File: src/rtl/wide_add_pkg.sv
// Shared constants, FSM encoding and sizing helper for the wide add sequencer.

package wide_add_pkg;

   localparam int SLICE_W = 16;

   typedef logic [1:0] state_t;

   localparam state_t S_IDLE = 2'd0;
   localparam state_t S_RUN  = 2'd1;
   localparam state_t S_DONE = 2'd2;

   // Slice index needs at least one bit, even for a single-slice build.
   function automatic int idx_w(input int words);
      return (words > 1) ? $clog2(words) : 1;
   endfunction

endpackage

File: src/rtl/wide_add_sequencer_settle_timer.sv
// Counts the cycles a slice has been held on the adder; done_o marks the
// cycle whose closing edge may sample the adder outputs.

module wide_add_sequencer_settle_timer #(
   parameter int SETTLE = 1
) (
   input  logic clk,
   input  logic reset,
   input  logic clear_i,
   output logic done_o
);

   localparam int CW = (SETTLE > 1) ? $clog2(SETTLE) : 1;
   localparam logic [CW-1:0] LAST = CW'(SETTLE - 1);

   logic [CW-1:0] cnt_q;

   assign done_o = !clear_i && (cnt_q == LAST);

   // NOTE: sequential state uses non-blocking assignments only, so every
   // flop samples pre-edge values regardless of block ordering.
   always_ff @(posedge clk or posedge reset) begin
      if (reset) begin
         cnt_q <= '0;
      end else if (clear_i || done_o) begin
         cnt_q <= '0;
      end else begin
         cnt_q <= cnt_q + 1'b1;
      end
   end

endmodule

File: src/rtl/wide_add_sequencer.sv
// Feeds a 16-bit ripple adder one slice per step to build a WORDS*16-bit add.
// Optional feature macro: ADD_SUB_EN (adds in_sub for A-B).

module wide_add_sequencer
   import wide_add_pkg::*;
#(
   parameter int WORDS  = 4,
   parameter int SETTLE = 1
) (
   input  logic                       clk,
   input  logic                       reset,
   input  logic                       in_valid,
   output logic                       in_ready,
   input  logic [SLICE_W*WORDS-1:0]   in_a,
   input  logic [SLICE_W*WORDS-1:0]   in_b,
   input  logic                       in_cin,
`ifdef ADD_SUB_EN
   input  logic                       in_sub,
`endif
   output logic [SLICE_W-1:0]         add_a,
   output logic [SLICE_W-1:0]         add_b,
   output logic                       add_cin,
   input  logic [SLICE_W-1:0]         add_sum,
   input  logic                       add_cout,
   output logic                       out_valid,
   input  logic                       out_ready,
   output logic [SLICE_W*WORDS-1:0]   out_sum,
   output logic                       out_cout
);

   localparam int W  = SLICE_W * WORDS;
   localparam int IW = idx_w(WORDS);

   state_t              state_q, state_d;
   logic [W-1:0]        a_q, a_d;
   logic [W-1:0]        b_q, b_d;
   logic [SLICE_W-1:0]  add_a_q, add_a_d;
   logic [SLICE_W-1:0]  add_b_q, add_b_d;
   logic                add_cin_q, add_cin_d;
   logic [IW-1:0]       idx_q, idx_d;
   logic [W-1:0]        sum_q, sum_d;
   logic                cout_q, cout_d;
   logic [W-1:0]        b_src;
   logic                cin_src;
   logic                slice_done;

`ifdef ADD_SUB_EN
   // Subtraction is A + ~B + 1; B is stored pre-inverted so each slice loads as-is.
   assign b_src   = in_sub ? ~in_b : in_b;
   assign cin_src = in_sub ? 1'b1 : in_cin;
`else
   assign b_src   = in_b;
   assign cin_src = in_cin;
`endif

   wide_add_sequencer_settle_timer #(
      .SETTLE (SETTLE)
   ) u_timer (
      .clk     (clk),
      .reset   (reset),
      .clear_i (state_q != S_RUN),
      .done_o  (slice_done)
   );

   always_comb begin
      state_d   = state_q;
      a_d       = a_q;
      b_d       = b_q;
      add_a_d   = add_a_q;
      add_b_d   = add_b_q;
      add_cin_d = add_cin_q;
      idx_d     = idx_q;
      sum_d     = sum_q;
      cout_d    = cout_q;

      case (state_q)
         S_IDLE: begin
            if (in_valid) begin
               a_d       = in_a;
               b_d       = b_src;
               add_a_d   = in_a[SLICE_W-1:0];
               add_b_d   = b_src[SLICE_W-1:0];
               add_cin_d = cin_src;
               idx_d     = '0;
               state_d   = S_RUN;
            end
         end
         S_RUN: begin
            if (slice_done) begin
               sum_d[int'(idx_q)*SLICE_W +: SLICE_W] = add_sum;
               if (idx_q == IW'(WORDS - 1)) begin
                  cout_d  = add_cout;
                  state_d = S_DONE;
               end else begin
                  // Operand registers shift down so the next slice is always the low word.
                  a_d       = a_q >> SLICE_W;
                  b_d       = b_q >> SLICE_W;
                  add_a_d   = a_d[SLICE_W-1:0];
                  add_b_d   = b_d[SLICE_W-1:0];
                  add_cin_d = add_cout;
                  idx_d     = idx_q + 1'b1;
               end
            end
         end
         S_DONE: begin
            if (out_ready) begin
               state_d = S_IDLE;
            end
         end
         default: state_d = S_IDLE;
      endcase
   end

   always_ff @(posedge clk or posedge reset) begin
      if (reset) begin
         state_q   <= S_IDLE;
         a_q       <= '0;
         b_q       <= '0;
         add_a_q   <= '0;
         add_b_q   <= '0;
         add_cin_q <= 1'b0;
         idx_q     <= '0;
         sum_q     <= '0;
         cout_q    <= 1'b0;
      end else begin
         state_q   <= state_d;
         a_q       <= a_d;
         b_q       <= b_d;
         add_a_q   <= add_a_d;
         add_b_q   <= add_b_d;
         add_cin_q <= add_cin_d;
         idx_q     <= idx_d;
         sum_q     <= sum_d;
         cout_q    <= cout_d;
      end
   end

   assign in_ready  = (state_q == S_IDLE);
   assign out_valid = (state_q == S_DONE);
   assign add_a     = add_a_q;
   assign add_b     = add_b_q;
   assign add_cin   = add_cin_q;
   assign out_sum   = sum_q;
   assign out_cout  = cout_q;

endmodule
File: config.mk
export PLATFORM = ihp-sg13g2
export DESIGN_NAME = wide_add_sequencer
export DESIGN_NICKNAME = d
export VERILOG_FILES = /design/src/rtl/wide_add_pkg.sv /design/src/rtl/wide_add_sequencer_settle_timer.sv /design/src/rtl/wide_add_sequencer.sv
export SDC_FILE = /design/constraint.sdc
export NUM_CORES = 1
export LEC_CHECK = 0
export ABC_AREA = 1
export BUFFER_PORTS_ARGS = -buffer_cell sg13g2_buf_2
export CAP_MARGIN = 40
export CORE_MARGIN = 20
export CORE_UTILIZATION = 45
export DETAILED_ROUTE_END_ITERATION = 8
export PLACE_DENSITY = 0.75
export SYNTH_ARGS = -nofsm -noshare
export SYNTH_HDL_FRONTEND = slang
export SYNTH_SLANG_ARGS = --single-unit
File: constraint.sdc
create_clock -name clk -period 4.1 [get_ports clk]
set_input_delay 0.615 -clock clk [delete_from_list [all_inputs] [get_ports clk]]
set_output_delay 0.615 -clock clk [all_outputs]
set_load 0.05 [all_outputs]
# --- After elaboration in Yosys (flattened, before gate mapping) ---
# Cells that the tools add are included.
op_classes:
  n_eq_ne: 9
  n_reduce_logical: 9
  muxes: 31
  n_bitwise: 1
  n_addsub: 3
  shifts: 2
ops:
  columns: ["cell", "n"]
  rows:
  - ["two-way mux 64 bit", 6]
  - ["one-hot mux 64 bit (2 select lines)", 2]
  - ["two-way mux 16 bit", 6]
  - ["bitwise mux 64 bit", 1]
  - ["one-hot mux 16 bit (2 select lines)", 2]
  - ["variable shift 16 x 33 -> 64 bit, first input constant", 1]
  - ["indexed part select 16 x 33 -> 64 bit", 1]
  - ["negator 6 -> 33 bit", 1]
  - ["two-way mux 2 bit", 7]
  - ["AND reduction 4 bit", 2]
  - ["inequality test 2 x 1 -> 1 bit, second input constant", 3]
  - ["inequality test 2 bit, second input constant", 3]
  - ["one-hot mux 2 bit (3 select lines)", 1]
  - ["== test 2 bit, second input constant", 2]
  - ["two-way mux 1 bit", 4]
  - ["one-hot mux 2 bit (2 select lines)", 1]
  - ["AND reduction 3 bit", 1]
  - ["adder 2 x 1 -> 2 bit, second input constant", 1]
  - ["== test 2 x 1 -> 1 bit, second input constant", 1]
  - ["zero test 2 bit", 1]
  - ["one-hot mux 1 bit (2 select lines)", 1]
  - ["AND reduction 2 bit", 1]
  - ["nonzero test 2 bit", 1]
  - ["adder 1 bit, second input constant", 1]
  - ["4 further kinds", 4]
totals:
  word_cells: 65
  register_bits: 231
  out_inout_bits: 100

# --- Depth between registers and ports, before layout ---
# Gate-level depths: netlist of the first run.
depth:
  ltp_word: 5
  depth_mapped: 10
  ltp_nobuf: 6

# --- Modules after synthesis ---
# From an unflattened synthesis of the first run, not the netlist that was laid out.
unflattened:
  cells_unflattened: 973
  area_unflattened_um2: 16824.9
modules_own_cells:
  columns: ["module", "instances", "cells_each", "area_each_um2"]
  rows:
  - ["wide_add_sequencer", 1, 972, 16817.7]
  - ["wide_add_sequencer_settle_timer", 1, 1, 7.3]

# --- Least setup slack after synthesis of the first run ---
# Ideal clock, no wire load.
synth_timing:
  path_kind: "flip-flop to output port"
  start: "register state_q[1]"
  end: "output out_valid"
  t_arrival_ns: 0.771
  path_slack_ns: 2.714
  path_stages_with_launch: 4
  n_path_buf: 1
  path_cell_list: "dfrbpq_1 inv_2 buf_1 nor2_1"
synth_between:
  elab_chain_cells: 1
synth_lines:
  columns: ["element", "line", "source"]
  rows:
  - ["start: declaration", "wide_add_sequencer.sv:34", "state_t state_q, state_d;"]
  - ["start signal: assignment", "wide_add_sequencer.sv:126", "state_q <= state_d;"]
  - ["== test 2 bit", "wide_add_sequencer.sv:139", "assign out_valid = (state_q == S_DONE);"]
  - ["end: declaration", "wide_add_sequencer.sv:25", "output logic out_valid,"]
# No other way between the ends.

# --- Worst setup path in the final report of the first run ---
layout_timing:
  start: "register state_q[0]"
  end: "register b_q[32]"
layout_between:
  elab_chain_cells: 5
layout_lines:
  columns: ["element", "line", "source"]
  rows:
  - ["inequality test 2 x 1 -> 1 bit", "wide_add_sequencer.sv:61", ".clear_i (state_q != S_RUN),"]
  - ["zero test 1 bit", "wide_add_sequencer_settle_timer.sv:18", "assign done_o = !clear_i && (cnt_q == LAST);"]
  - ["logical AND 1 bit", "wide_add_sequencer_settle_timer.sv:18", null]
  - ["inequality test 2 x 1 -> 1 bit (no line)", null, null]
  - ["AND reduction 4 bit (no line)", null, null]
  - ["end signal: assignment", "wide_add_sequencer.sv:118", "b_q <= '0;"]
  - ["end signal: assignment", "wide_add_sequencer.sv:128", "b_q <= b_d;"]
  - ["end: declaration", "wide_add_sequencer.sv:36", "logic [W-1:0] b_q, b_d;"]
# Parallel ways exist; a longest one is shown, timed or not.
# A chain may end at the register's enable or synchronous reset.

==> results by stage, run 1 <==
STA:
- The total negative slack for setup checks is 0 ns.
- The final period demand of the worst path is about 1.8 ns.
- The maximum clock frequency is roughly 560 MHz.
- Setup violations remaining at the end of the flow were counted as 0.
- Between clock sinks in the finished design, the worst skew comes to ~0.0073 ns.
- The worst-margin pin slew is approximately 0.45 ns.
- The number of max-fanout violations in the final report was 1.
- Final hold analysis gives a worst-case slack of just under 0.3 ns.
- The count of final max-slew check failures is 0.
- Setup repair after global routing left no endpoint under its margin.
- The ratio of final minimum period to clock period is 0.437.
- The number of hold violations in the final report was 0.
- The worst slew margin relative to its limit is 0.821.

Cells and area:
- The signed area change from the synthesized netlist to the final layout is 20.7%.
- The total of fill cells in the finished design is 2105.
- Of the cells placed in the final design, the portion with a size suffix greater than 1 is 0.205.
- The repair_antennas step left the layout with diodes totalling 0.
- For this run, the post-layout net count is 1657.
- In the layout the commonest cells are sg13g2_nand2_1, sg13g2_buf_2, sg13g2_nand3_1, sg13g2_dfrbpq_1, sg13g2_buf_1.
- Leaving out fill and tap cells, the most frequent cell in the layout is sg13g2_nand2_1.

Logic synthesis:
- The post-synthesis instance area is approximately 18000 sq um.
- The multiplexer share of the synthesized area is 0.
- Synthesis instantiated 16 different standard cells from the library.
- The synthesized net count is about 1300.
- For this run, the number of Yosys warnings is 1.
- Of the total synthesized cell area, the portion taken by XOR and XNOR cells is 0.
- Of the total synthesized cell area, the portion taken by AND, OR, NAND and NOR gates is 0.338.
- The gate count of the mapped netlist is between 1000 and 1500.
- The share of the Yosys chip area taken by registers is 0.548.
- The number of storage elements in the synthesis netlist is between 150 and 200.
- After synthesis, the largest family of logic cells by area is simple AND/OR/NAND/NOR gates.
- The share of the synthesized area in compound gates (AO/OA/AOI/OAI) is 0.0339.
- The mean instance size in the synthesized netlist is between 15 and 20 sq um.

Clock tree:
- After clock tree synthesis, the clock-pin slew on the worst setup and hold paths is ~0.030 ns.
- The cts-stage hold buffer count is 0.
- In this run, post-CTS repair resized a total of 0 instances.
- TritonCTS built the clock tree.
- The clock drives between 150 and 200 sinks.
- The root cell of the clock tree is sg13g2_buf_8.
- The number of buffers added for setup after CTS is 0.
- In this run the deepest clock path goes through 3 buffers.
- The clock latency at the later pin of the worst-skew pair is ~0.37 ns.
- The number of levels in the clock H-tree is 5.
- The clock buffer count from CTS is 49.

Setup path:
- Data arrives at the worst endpoint at a little over 2 ns.
- The endpoint of the most critical register-to-register path is b_q[32].
- The worst register-to-register path has a depth of 11.
- Tracing the worst setup path back leads to its startpoint at state_q[0].
- The maximum fanout along the worst path is 8.
- STA classifies the critical path endpoint as a register.
- The required time of the critical path is around 4.4 ns.
- The worst setup path category is register to register.
- In this run the worst setup path terminates at b_q[32].
- The worst setup path is launched from a register.
- For flop-to-flop paths, the worst setup slack is ~2.3 ns.
- The source of the worst register-to-register timing path is state_q[0].

Routing:
- Wires add up to 40.3 mm.
- The mean number of vias per cell is 5.69.
- The number of DRC violations after detailed-routing iteration 0 is about 410.
- The post-route Metal2 wirelength is between 20 and 25 mm.
- The number of nets still failing antenna checks after routing is 0.
- The routed design uses between 1 and 1.5 mm of Metal4 wire.
- After detailed routing, the average wire length per cell comes to 26.7 um.
- After detailed routing, the number of remaining DRC violations is 0.
- For this block, the via count after detailed routing is roughly 8600.
- The routed design uses about 19 mm of Metal3 wire.
- The total iterations of the first detailed-routing run is 4.

Floorplanning:
- The number of well taps is 0.
- The floorplan step defined a die boundary enclosing around 57000 sq um.
- Measured along the y axis, the die boundary spans roughly 240 um.
- The initial utilization of the core area, before any placement, comes to 0.464.
- For this design the top-level I/O count stands at 250.
- The number of standard-cell rows in the floorplan is 51.
- The placeable core region is 38100 sq um.
- The die is ~240 um wide.

GRT:
- The initial antenna violation count is 0.
- The total overflow left after global routing is 0.
- The largest net degree at the start of global routing is 17.
- The number of global-route vias before repair is ~9000.
- In the global route stage, overall resource usage came out at 0.0924.
- The global-route wire length before repair is between 60 and 70 mm.

Placed design:
- The count of buffers from port buffering is 249.
- The placer's final routability congestion estimate is between 0.5 and 0.6.
- The HPWL after detailed placement is around 33 mm.

Outcome:
- The final reports fail on max-fanout violations.
- The run finished, with violations left.

Pwr:
- IR analysis of the VDD net gives a maximum drop of between 10 and 15 mV.
- Power spread over the standard cell area amounts to 437 nW/um^2.
- Summing internal, switching and leakage power gives 9.33 mW.
- Summed over all cells, the static leakage comes to between 1000 and 1500 nW.

Min path:
- The count of cells along the worst hold path is 2.
- In this run the most critical hold path is launched from out_sum[4].
- The path type of the worst min-delay path is register to register.

Job:
- Max-cap violations in this run came to 0.
## worst min path at each step
stage	to
final	out_sum[4]
after global routing	out_sum[4]
after CTS	out_sum[44]
after detailed placement	out_sum[21]
after global placement	out_sum[38]
after floorplan	a_q[48]
## final cells by class
cell class	count	area [sq um]	area share
Sequential cell	198	9700	0.454
Multi-Input combinational cell	829	6580	0.308
Timing Repair Buffer	405	3390	0.159
Clock buffer	49	1500	0.0705
Inverter	24	138	0.00646
Clock inverter	6	32.7	0.00153
## cells in the mapped netlist (all sizes together)
cell      n  area share
nand2   512        0.21
nand3   227        0.12
buf     121       0.072
nand2b    1     0.00051
inv      24      0.0077
dfrbpq  198        0.55
nor2     23      0.0098
a21oi    16      0.0082
o21ai    50       0.026
## stage by stage
step           worst slack (ns)  utilization  cell area, sq um  instances
6_report                   2.31        0.560             21300       1511
5_1_grt                    2.06        0.560             21300       1511
4_1_cts                    2.26        0.560             21300       1511
3_5_place_dp               2.09        0.520             19800       1456
3_3_place_gp               2.15        0.520             19800       1456
2_1_floorplan              1.57            -             17700       1172
## routing by layer
metal | global-route usage | vias to the layer above | part of all wire
Metal4 | 0.00114 | 0 | 0.026
Metal5 | 0 | - | 0
Metal1 | - | 4570 | -
Metal2 | 0.225 | 3857 | 0.51
Metal3 | 0.151 | 169 | 0.46
## flip-flops by register name, indices dropped and copies added (netlist names)
register,flops
state_q,2
b_q,64
out_cout,1
out_sum,64
add_cin,1
idx_q,2
a_q,64
## critical path, stage by stage (launching register included)
cell	delay, ns
sg13g2_dfrbpq_1	0.25
sg13g2_buf_1	0.15
sg13g2_nand2_2	0.06
sg13g2_buf_1	0.17
sg13g2_buf_1	0.21
sg13g2_buf_1	0.20
sg13g2_buf_1	0.18
sg13g2_buf_1	0.17
sg13g2_nand2_1	0.10
sg13g2_nand2_1	0.05
sg13g2_nand2_1	0.08
sg13g2_nand2_1	0.05
## logic make-up after synthesis
logic type,Yosys count
DFF,198
AOI/OAI and AO/OA,66
and+or+nand+nor,763
buffers and inverters,145
## where the power goes
part / switching (mW) / internal [mW]
Combinational: 2.29 / 1.03
Sequential: 0.326 / 3.93
Clock: 0.586 / 1.16
(Power assumes the default switching activity.)
==> run 2: changes to the inputs <==
==> constraint.sdc (replaced) <==
create_clock -name clk -period 1.6 [get_ports clk]
set_input_delay 0.24 -clock clk [delete_from_list [all_inputs] [get_ports clk]]
set_output_delay 0.24 -clock clk [all_outputs]
set_load 0.05 [all_outputs]
==> run 2 against run 1 <==
Critical path type unchanged. The flow still finishes with violations (max-fanout violations). Sequential power grew to 2.6 times the previous value. Largest cell class unchanged. Largest power group unchanged. Utilization is 0.68 points higher. Combinational power grew to 2.6 times the previous value. Clock power grew to 2.6 times the previous value. Highest routed layer unchanged.
==> results by stage, run 2 (synthesis results as in run 1) <==
STA:
- Setup repair after global routing missed its margin: no (unchanged).
- The count of final max-slew check failures came to 0 (unchanged).
- The total negative slack for setup checks was 0 ns (unchanged).
- The count of final setup violators is 0 (unchanged).
- The final period demand of the worst path is 1.45 ns (was 1.79 ns).
- The final worst slack came to 0.154 ns (was 2.31 ns).
- The worst setup skew after layout is 0.0108 ns (was 0.00731 ns).
- The worst slew margin relative to its limit is 0.901 (was 0.821).
- The number of hold violations in the final report is 0 (unchanged).
- The worst-margin pin slew came to 0.249 ns (was 0.448 ns).
- The number of max-fanout violations in the final report is 1 (unchanged).
- The ratio of final minimum period to clock period was 0.904 (was 0.437).
- The maximum clock frequency is 692 MHz (was 558 MHz).

GRT:
- The largest net degree at the start of global routing came to 17 (unchanged).
- The number of global-route vias before repair is 8988 (was 8983).
- The most used routing layer is Metal2 (unchanged).
- The global-route wire length before repair is 61.6 mm (was 61.3 mm).
- The total congestion overflow is 0 (unchanged).
- The routing usage on Metal2 is 0.228 (was 0.225).
- The Metal3 track demand over resource in global routing is 0.152 (was 0.151).
- The initial antenna violation count is 0 (unchanged).
- The total global routing track utilization is 0.0937 (was 0.0924).
- The Metal4 routing resource usage after global routing was 0.00289 (was 0.00114).

Routing:
- The number of remaining DRC errors is 0 (unchanged).
- The count of vias placed by the detailed router is 8663 (was 8596).
- The final wirelength is 40.9 mm (was 40.3 mm).
- The number of DRC violations after detailed-routing iteration 0 came to 378 (was 409).
- The total iterations of the first detailed-routing run is 4 (unchanged).
- The number of nets still failing antenna checks after routing came to 0 (unchanged).
- The wire length per cell is 26.7 um (about the same).
- The mean number of vias per cell is 5.65 (was 5.69).

Placed design:
- The post-placement worst setup slack was 0.190 ns (was 2.09 ns).
- The HPWL after detailed placement came to 33.4 mm (was 32.8 mm).
- The number of cells after detailed placement came to 1478 (was 1456).
- The placer's final routability congestion estimate is 0.590 (was 0.589).
- The count of buffers from port buffering was 249 (unchanged).

Setup path:
- The register-to-register setup slack is 0.15 ns (was 2.31 ns).
- The required time of the critical path is 1.85 ns (was 4.35 ns).
- The endpoint type of the worst setup path is a register (unchanged).
- The worst endpoint data arrival time is 1.70 ns (was 2.04 ns).
- The maximum fanout along the worst path is 8 (unchanged).
- The endpoint of the most critical register-to-register path is b_q[10] (was b_q[32]).
- The length in cells of the worst reg-to-reg path is 8 (was 11).
- The beginning of the critical path is state_q[0] (unchanged).
- The worst setup path category is register to register (unchanged).
- The startpoint type of the worst setup path is a register (unchanged).
- The source of the worst register-to-register timing path is state_q[0] (unchanged).
- The timing endpoint of the critical path is b_q[10] (was b_q[32]).

Job:
- The number of maximum-capacitance constraint violations is 0 (unchanged).

Pwr:
- The power density normalized to cell area came to 1120 nW/um^2 (was 437 nW/um^2).
- The maximum vdd drop came to 46.7 mV (was 13.6 mV).
- The standby leakage power is 1160 nW (was 1180 nW).
- The total power consumption of the routed design was 24.1 mW (was 9.33 mW).

Floorplanning:
- The number of top-level pins is 250 (unchanged).
- The number of standard-cell rows in the floorplan is 51 (unchanged).
- The die width came to 238 um (unchanged).
- The placeable core region is 38100 sq um (unchanged).
- The number of well taps is 0 (unchanged).
- The chip height is 238 um (unchanged).
- The effective utilization at floorplan is 0.464 (unchanged).
- The die footprint is 56800 sq um (unchanged).

Clock tree:
- The cts-stage hold buffer count is 0 (unchanged).
- The CTS tree was built (unchanged).
- The clock sink total was 198 (unchanged).
- The number of levels in the clock H-tree is 5 (unchanged).
- The clock transition at the registers of the reported paths is 0.03 ns (about the same).
- The clock buffer count from CTS is 49 (unchanged).
- The clock latency at the later pin of the worst-skew pair is 0.38 ns (was 0.37 ns).
- The number of buffers added for setup after CTS was 0 (unchanged).
- The post-cts gate resize count is 0 (unchanged).
- The maximum clock insertion buffer count came to 3 (unchanged).
- The root cell of the clock tree is sg13g2_buf_8 (unchanged).

Cells and area:
- The core utilization of the finished layout is 0.567 (was 0.560).
- The number of nets in the finished design is 1679 (was 1657).
- The final standard cell count with taps included and fillers excluded is 1533 (was 1511).
- The share of post-route cells with drive strength above 1 came to 0.211 (was 0.205).
- The total of fill cells in the finished design is 2118 (was 2105).
- The number of inserted diodes is 0 (unchanged).
- The signed area change from the synthesized netlist to the final layout is 22.2% (was 20.7%).
- Most frequent cells in the layout: sg13g2_nand2_1, sg13g2_buf_2, sg13g2_nand3_1, sg13g2_dfrbpq_1, sg13g2_buf_1 (unchanged).
- The most common library cell in the layout ignoring fill and taps is sg13g2_nand2_1 (unchanged).

Min path:
- The count of cells along the worst hold path came to 3 (was 2).
- The path type of the worst min-delay path is primary input to register (was register to register).

Outcome:
- Failing checks: max-fanout violations (unchanged).
- Run status: finished with violations (unchanged).
run 2: cell type report:
class	instances	area [sq um]	area share
sequential	198	9700	0.449
multi-input combinational	829	6580	0.305
timing repair buffer	427	3650	0.169
clock buffer	49	1500	0.0696
inverter	24	142	0.00655
clock inverter	6	32.7	0.00151
run 2: power by group:
group	internal, mW	total [mW]	switching (mW)
sequential	10.1	10.9	0.838
combinational	2.76	8.73	5.97
clock	2.98	4.49	1.51
run 2: how the worst min path moves through the flow:
stage / startpoint / end / slack [ns]
4_1_cts: in_a[50] / a_q[50] / 0.009
6_report: in_a[55] / a_q[55] / 0.04
2_1_floorplan: a_q[48] / a_q[48] / 0.27
3_5_place_dp: out_sum[19] / out_sum[19] / 0.28
3_3_place_gp: out_sum[40] / out_sum[40] / 0.28
5_1_grt: in_a[50] / a_q[50] / 0.01
run 2: metrics by stage:
step	hold WS (ns)	cell area [sq um]
3_3_place_gp	0.278	20100
3_5_place_dp	0.284	20100
4_1_cts	0.00904	21600
6_report	0.0376	21600
5_1_grt	0.0131	21600
2_1_floorplan	0.272	17700
run 2: routing by layer:
metal | vias up | wire (um)
Metal1 | 4623 | -
Metal2 | 3886 | 21400
Metal3 | 154 | 18400
Metal4 | 0 | 1120
Metal5 | - | 0
run 2: worst max-delay path, stage by stage, from the launching register on:
cell and delay (ns):
sg13g2_dfrbpq_1 0.26, sg13g2_inv_2 0.06, sg13g2_nor2_2 0.17, sg13g2_nand2_2 0.19, sg13g2_buf_1 0.18, sg13g2_buf_1 0.18
sg13g2_buf_1 0.17, sg13g2_nand3_1 0.07, sg13g2_nand2_1 0.06
==> run 3: changes to the inputs <==
--- a/config.mk
+++ b/config.mk
@@ -9,9 +9,9 @@
 export BUFFER_PORTS_ARGS = -buffer_cell sg13g2_buf_2
 export CAP_MARGIN = 40
 export CORE_MARGIN = 20
-export CORE_UTILIZATION = 45
+export CORE_UTILIZATION = 49
 export DETAILED_ROUTE_END_ITERATION = 8
-export PLACE_DENSITY = 0.75
+export PLACE_DENSITY = 0.81
 export SYNTH_ARGS = -nofsm -noshare
 export SYNTH_HDL_FRONTEND = slang
 export SYNTH_SLANG_ARGS = --single-unit
==> run 3 against run 2 <==
The run still ends with max-fanout violations unresolved. First-iteration DRC count grew 28%. Critical path depth fell by 5. Die area down 6.8%. Global-route usage increased by 0.81 points. Hold slack got worse by 0.0011 ns. Clock power about the same. Non-clock buffer count increased by 2.
==> results by stage, run 3 (synthesis results as in run 1) <==
Placed design:
- The count of buffers from port buffering is 249 (unchanged).
- The HPWL after detailed placement is 33.1 mm (was 33.4 mm).
- The placer's final routability congestion estimate was 0.594 (was 0.590).
- The number of cells after detailed placement came to 1480 (was 1478).
- The placement-stage cell area is 20000 sq um (was 20100 sq um).
- The post-placement worst setup slack is 0.264 ns (was 0.190 ns).

Clock tree:
- The clock latency at the later pin of the worst-skew pair is 0.37 ns (was 0.38 ns).
- The root cell of the clock tree is sg13g2_buf_8 (unchanged).
- The clock sink total was 198 (unchanged).
- The number of buffers added for setup after CTS is 0 (unchanged).
- The clock transition at the registers of the reported paths was 0.03 ns (about the same).
- The number of levels in the clock H-tree is 5 (unchanged).
- The cts-stage hold buffer count came to 0 (unchanged).
- The CTS tree was built (unchanged).
- The maximum clock insertion buffer count was 3 (unchanged).
- The post-cts gate resize count is 0 (unchanged).
- The clock buffer count from CTS is 49 (unchanged).

Cells and area:
- The number of nets in the finished design is 1681 (was 1679).
- Most frequent cells in the layout: sg13g2_nand2_1, sg13g2_buf_2, sg13g2_nand3_1, sg13g2_dfrbpq_1, sg13g2_buf_1 (unchanged).
- The signed area change from the synthesized netlist to the final layout is 21.8% (was 22.2%).
- The total non-filler cell area in the finished layout is 21500 sq um (was 21600 sq um).
- The most common library cell in the layout ignoring fill and taps is sg13g2_nand2_1 (unchanged).
- The number of inserted diodes came to 0 (unchanged).
- The total of fill cells in the finished design is 1784 (was 2118).
- The final standard cell count with taps included and fillers excluded is 1535 (was 1533).
- The share of post-route cells with drive strength above 1 is 0.210 (was 0.211).

Outcome:
- Run status: finished with violations (unchanged).
- Failing checks: max-fanout violations (unchanged).

Job:
- The number of maximum-capacitance constraint violations is 0 (unchanged).

Floorplanning:
- The die footprint was 52900 sq um (was 56800 sq um).
- The placeable core region was 35100 sq um (was 38100 sq um).
- The effective utilization at floorplan came to 0.504 (was 0.464).
- The number of well taps was 0 (unchanged).
- The die width is 230 um (was 238 um).
- The number of standard-cell rows in the floorplan is 49 (was 51).
- The number of top-level pins is 250 (unchanged).
- The chip height was 230 um (was 238 um).

STA:
- The number of max-fanout violations in the final report is 1 (unchanged).
- The final period demand of the worst path came to 1.41 ns (was 1.45 ns).
- The final worst slack is 0.192 ns (was 0.154 ns).
- The ratio of final minimum period to clock period is 0.880 (was 0.904).
- The maximum clock frequency is 710 MHz (was 692 MHz).
- Setup repair after global routing missed its margin: no (unchanged).
- The count of final max-slew check failures is 0 (unchanged).
- The worst setup skew after layout is 0.00648 ns (was 0.0108 ns).
- The worst slew margin relative to its limit is 0.902 (was 0.901).
- The number of hold violations in the final report is 0 (unchanged).
- The worst-margin pin slew is 0.246 ns (was 0.249 ns).
- The total negative slack for setup checks is 0 ns (unchanged).
- The count of final setup violators is 0 (unchanged).

GRT:
- The total global routing track utilization was 0.102 (was 0.0937).
- The initial antenna violation count is 0 (unchanged).
- The number of global-route vias before repair came to 8901 (was 8988).
- The global-route wire length before repair is 61.3 mm (was 61.6 mm).
- The total congestion overflow was 0 (unchanged).
- The largest net degree at the start of global routing is 17 (unchanged).

Pwr:
- The maximum vdd drop came to 33.8 mV (was 46.7 mV).
- The standby leakage power is 997 nW (was 1160 nW).
- The total power consumption of the routed design is 24.1 mW (about the same).
- The power density normalized to cell area is 1120 nW/um^2 (about the same).

Routing:
- The final wirelength came to 41.2 mm (was 40.9 mm).
- The number of nets still failing antenna checks after routing came to 0 (unchanged).
- The wire length per cell is 26.8 um (was 26.7 um).
- The mean number of vias per cell was 5.77 (was 5.65).
- The number of remaining DRC errors is 0 (unchanged).
- The number of DRC violations after detailed-routing iteration 0 is 483 (was 378).
- The total iterations of the first detailed-routing run is 4 (unchanged).
- The count of vias placed by the detailed router is 8853 (was 8663).

Setup path:
- The worst endpoint data arrival time came to 1.17 ns (was 1.70 ns).
- The highest cell delay on the worst timing path is 0.22 ns (was 0.26 ns).
- The startpoint type of the worst setup path is a register (unchanged).
- Critical-path cell list: buf_2 > nor2_1 > buf_2 (was inv_2 > nor2_2 > nand2_2 > buf_1 > buf_1 > buf_1 > nand3_1 > nand2_1).
- The worst setup path category is register to output pin (was register to register).
- The required time of the critical path is 1.36 ns (was 1.85 ns).
- The endpoint type of the worst setup path is an output pin (was register).
- The highest-delay cell along the critical path is sg13g2_dfrbpq_1 (unchanged).
- The maximum fanout along the worst path is 8 (unchanged).
- The cell repeated most along the worst path is sg13g2_buf_2 (was sg13g2_buf_1).

Min path:
- The path type of the worst min-delay path was primary input to register (unchanged).
[run 3: final timing paths]
path	startpoint	end	depth (start not counted)	slack [ns]
worst max-delay path	state_q[0]	out_valid	3	0.19
worst min-delay path	in_b[61]	b_q[61]	3	0.04
worst max register to register	state_q[0]	add_cin	8	0.24
worst min register to register	out_sum[15]	out_sum[15]	2	0.29
max in group asynchronous	reset	out_sum[62]	5	0.93
min in group asynchronous	reset	out_sum[53]	3	0.24
[run 3: per-layer routing]
layer | up-vias | global-route usage | wire, um | share of wire
Metal3 | 234 | 0.158 | 18000 | 0.44
Metal2 | 3980 | 0.258 | 21900 | 0.53
Metal1 | 4636 | - | - | -
Metal5 | - | 0 | 8 | 0.00019
Metal4 | 3 | 0.00134 | 1310 | 0.032
[run 3: final cells by class]
type | instances | area [sq um] | area share
sequential | 198 | 9700 | 0.450
clock inverter | 6 | 32.7 | 0.00152
clock buffer | 49 | 1500 | 0.0698
timing repair buffer | 429 | 3590 | 0.166
inverter | 24 | 142 | 0.00657
multi-input combinational | 829 | 6580 | 0.305
[run 3: critical path, delay by kind of cell (launching register included)]
family,cells,cell delay [ns]
flops,1,0.22
simple gates,1,0.22
buf+inv,2,0.36
[run 3: metrics by stage]
step | hold slack [ns] | utilization
2_1_floorplan | 0.272 | -
3_3_place_gp | 0.277 | 0.570
3_5_place_dp | 0.284 | 0.570
4_1_cts | 0.0125 | 0.613
5_1_grt | 0.0104 | 0.613
6_report | 0.0365 | 0.613
[run 3: where the power goes]
group | internal [mW] | switching (mW)
sequential | 10.1 | 0.856
combinational | 2.71 | 5.97
clock | 2.98 | 1.51
total | 15.8 | 8.33
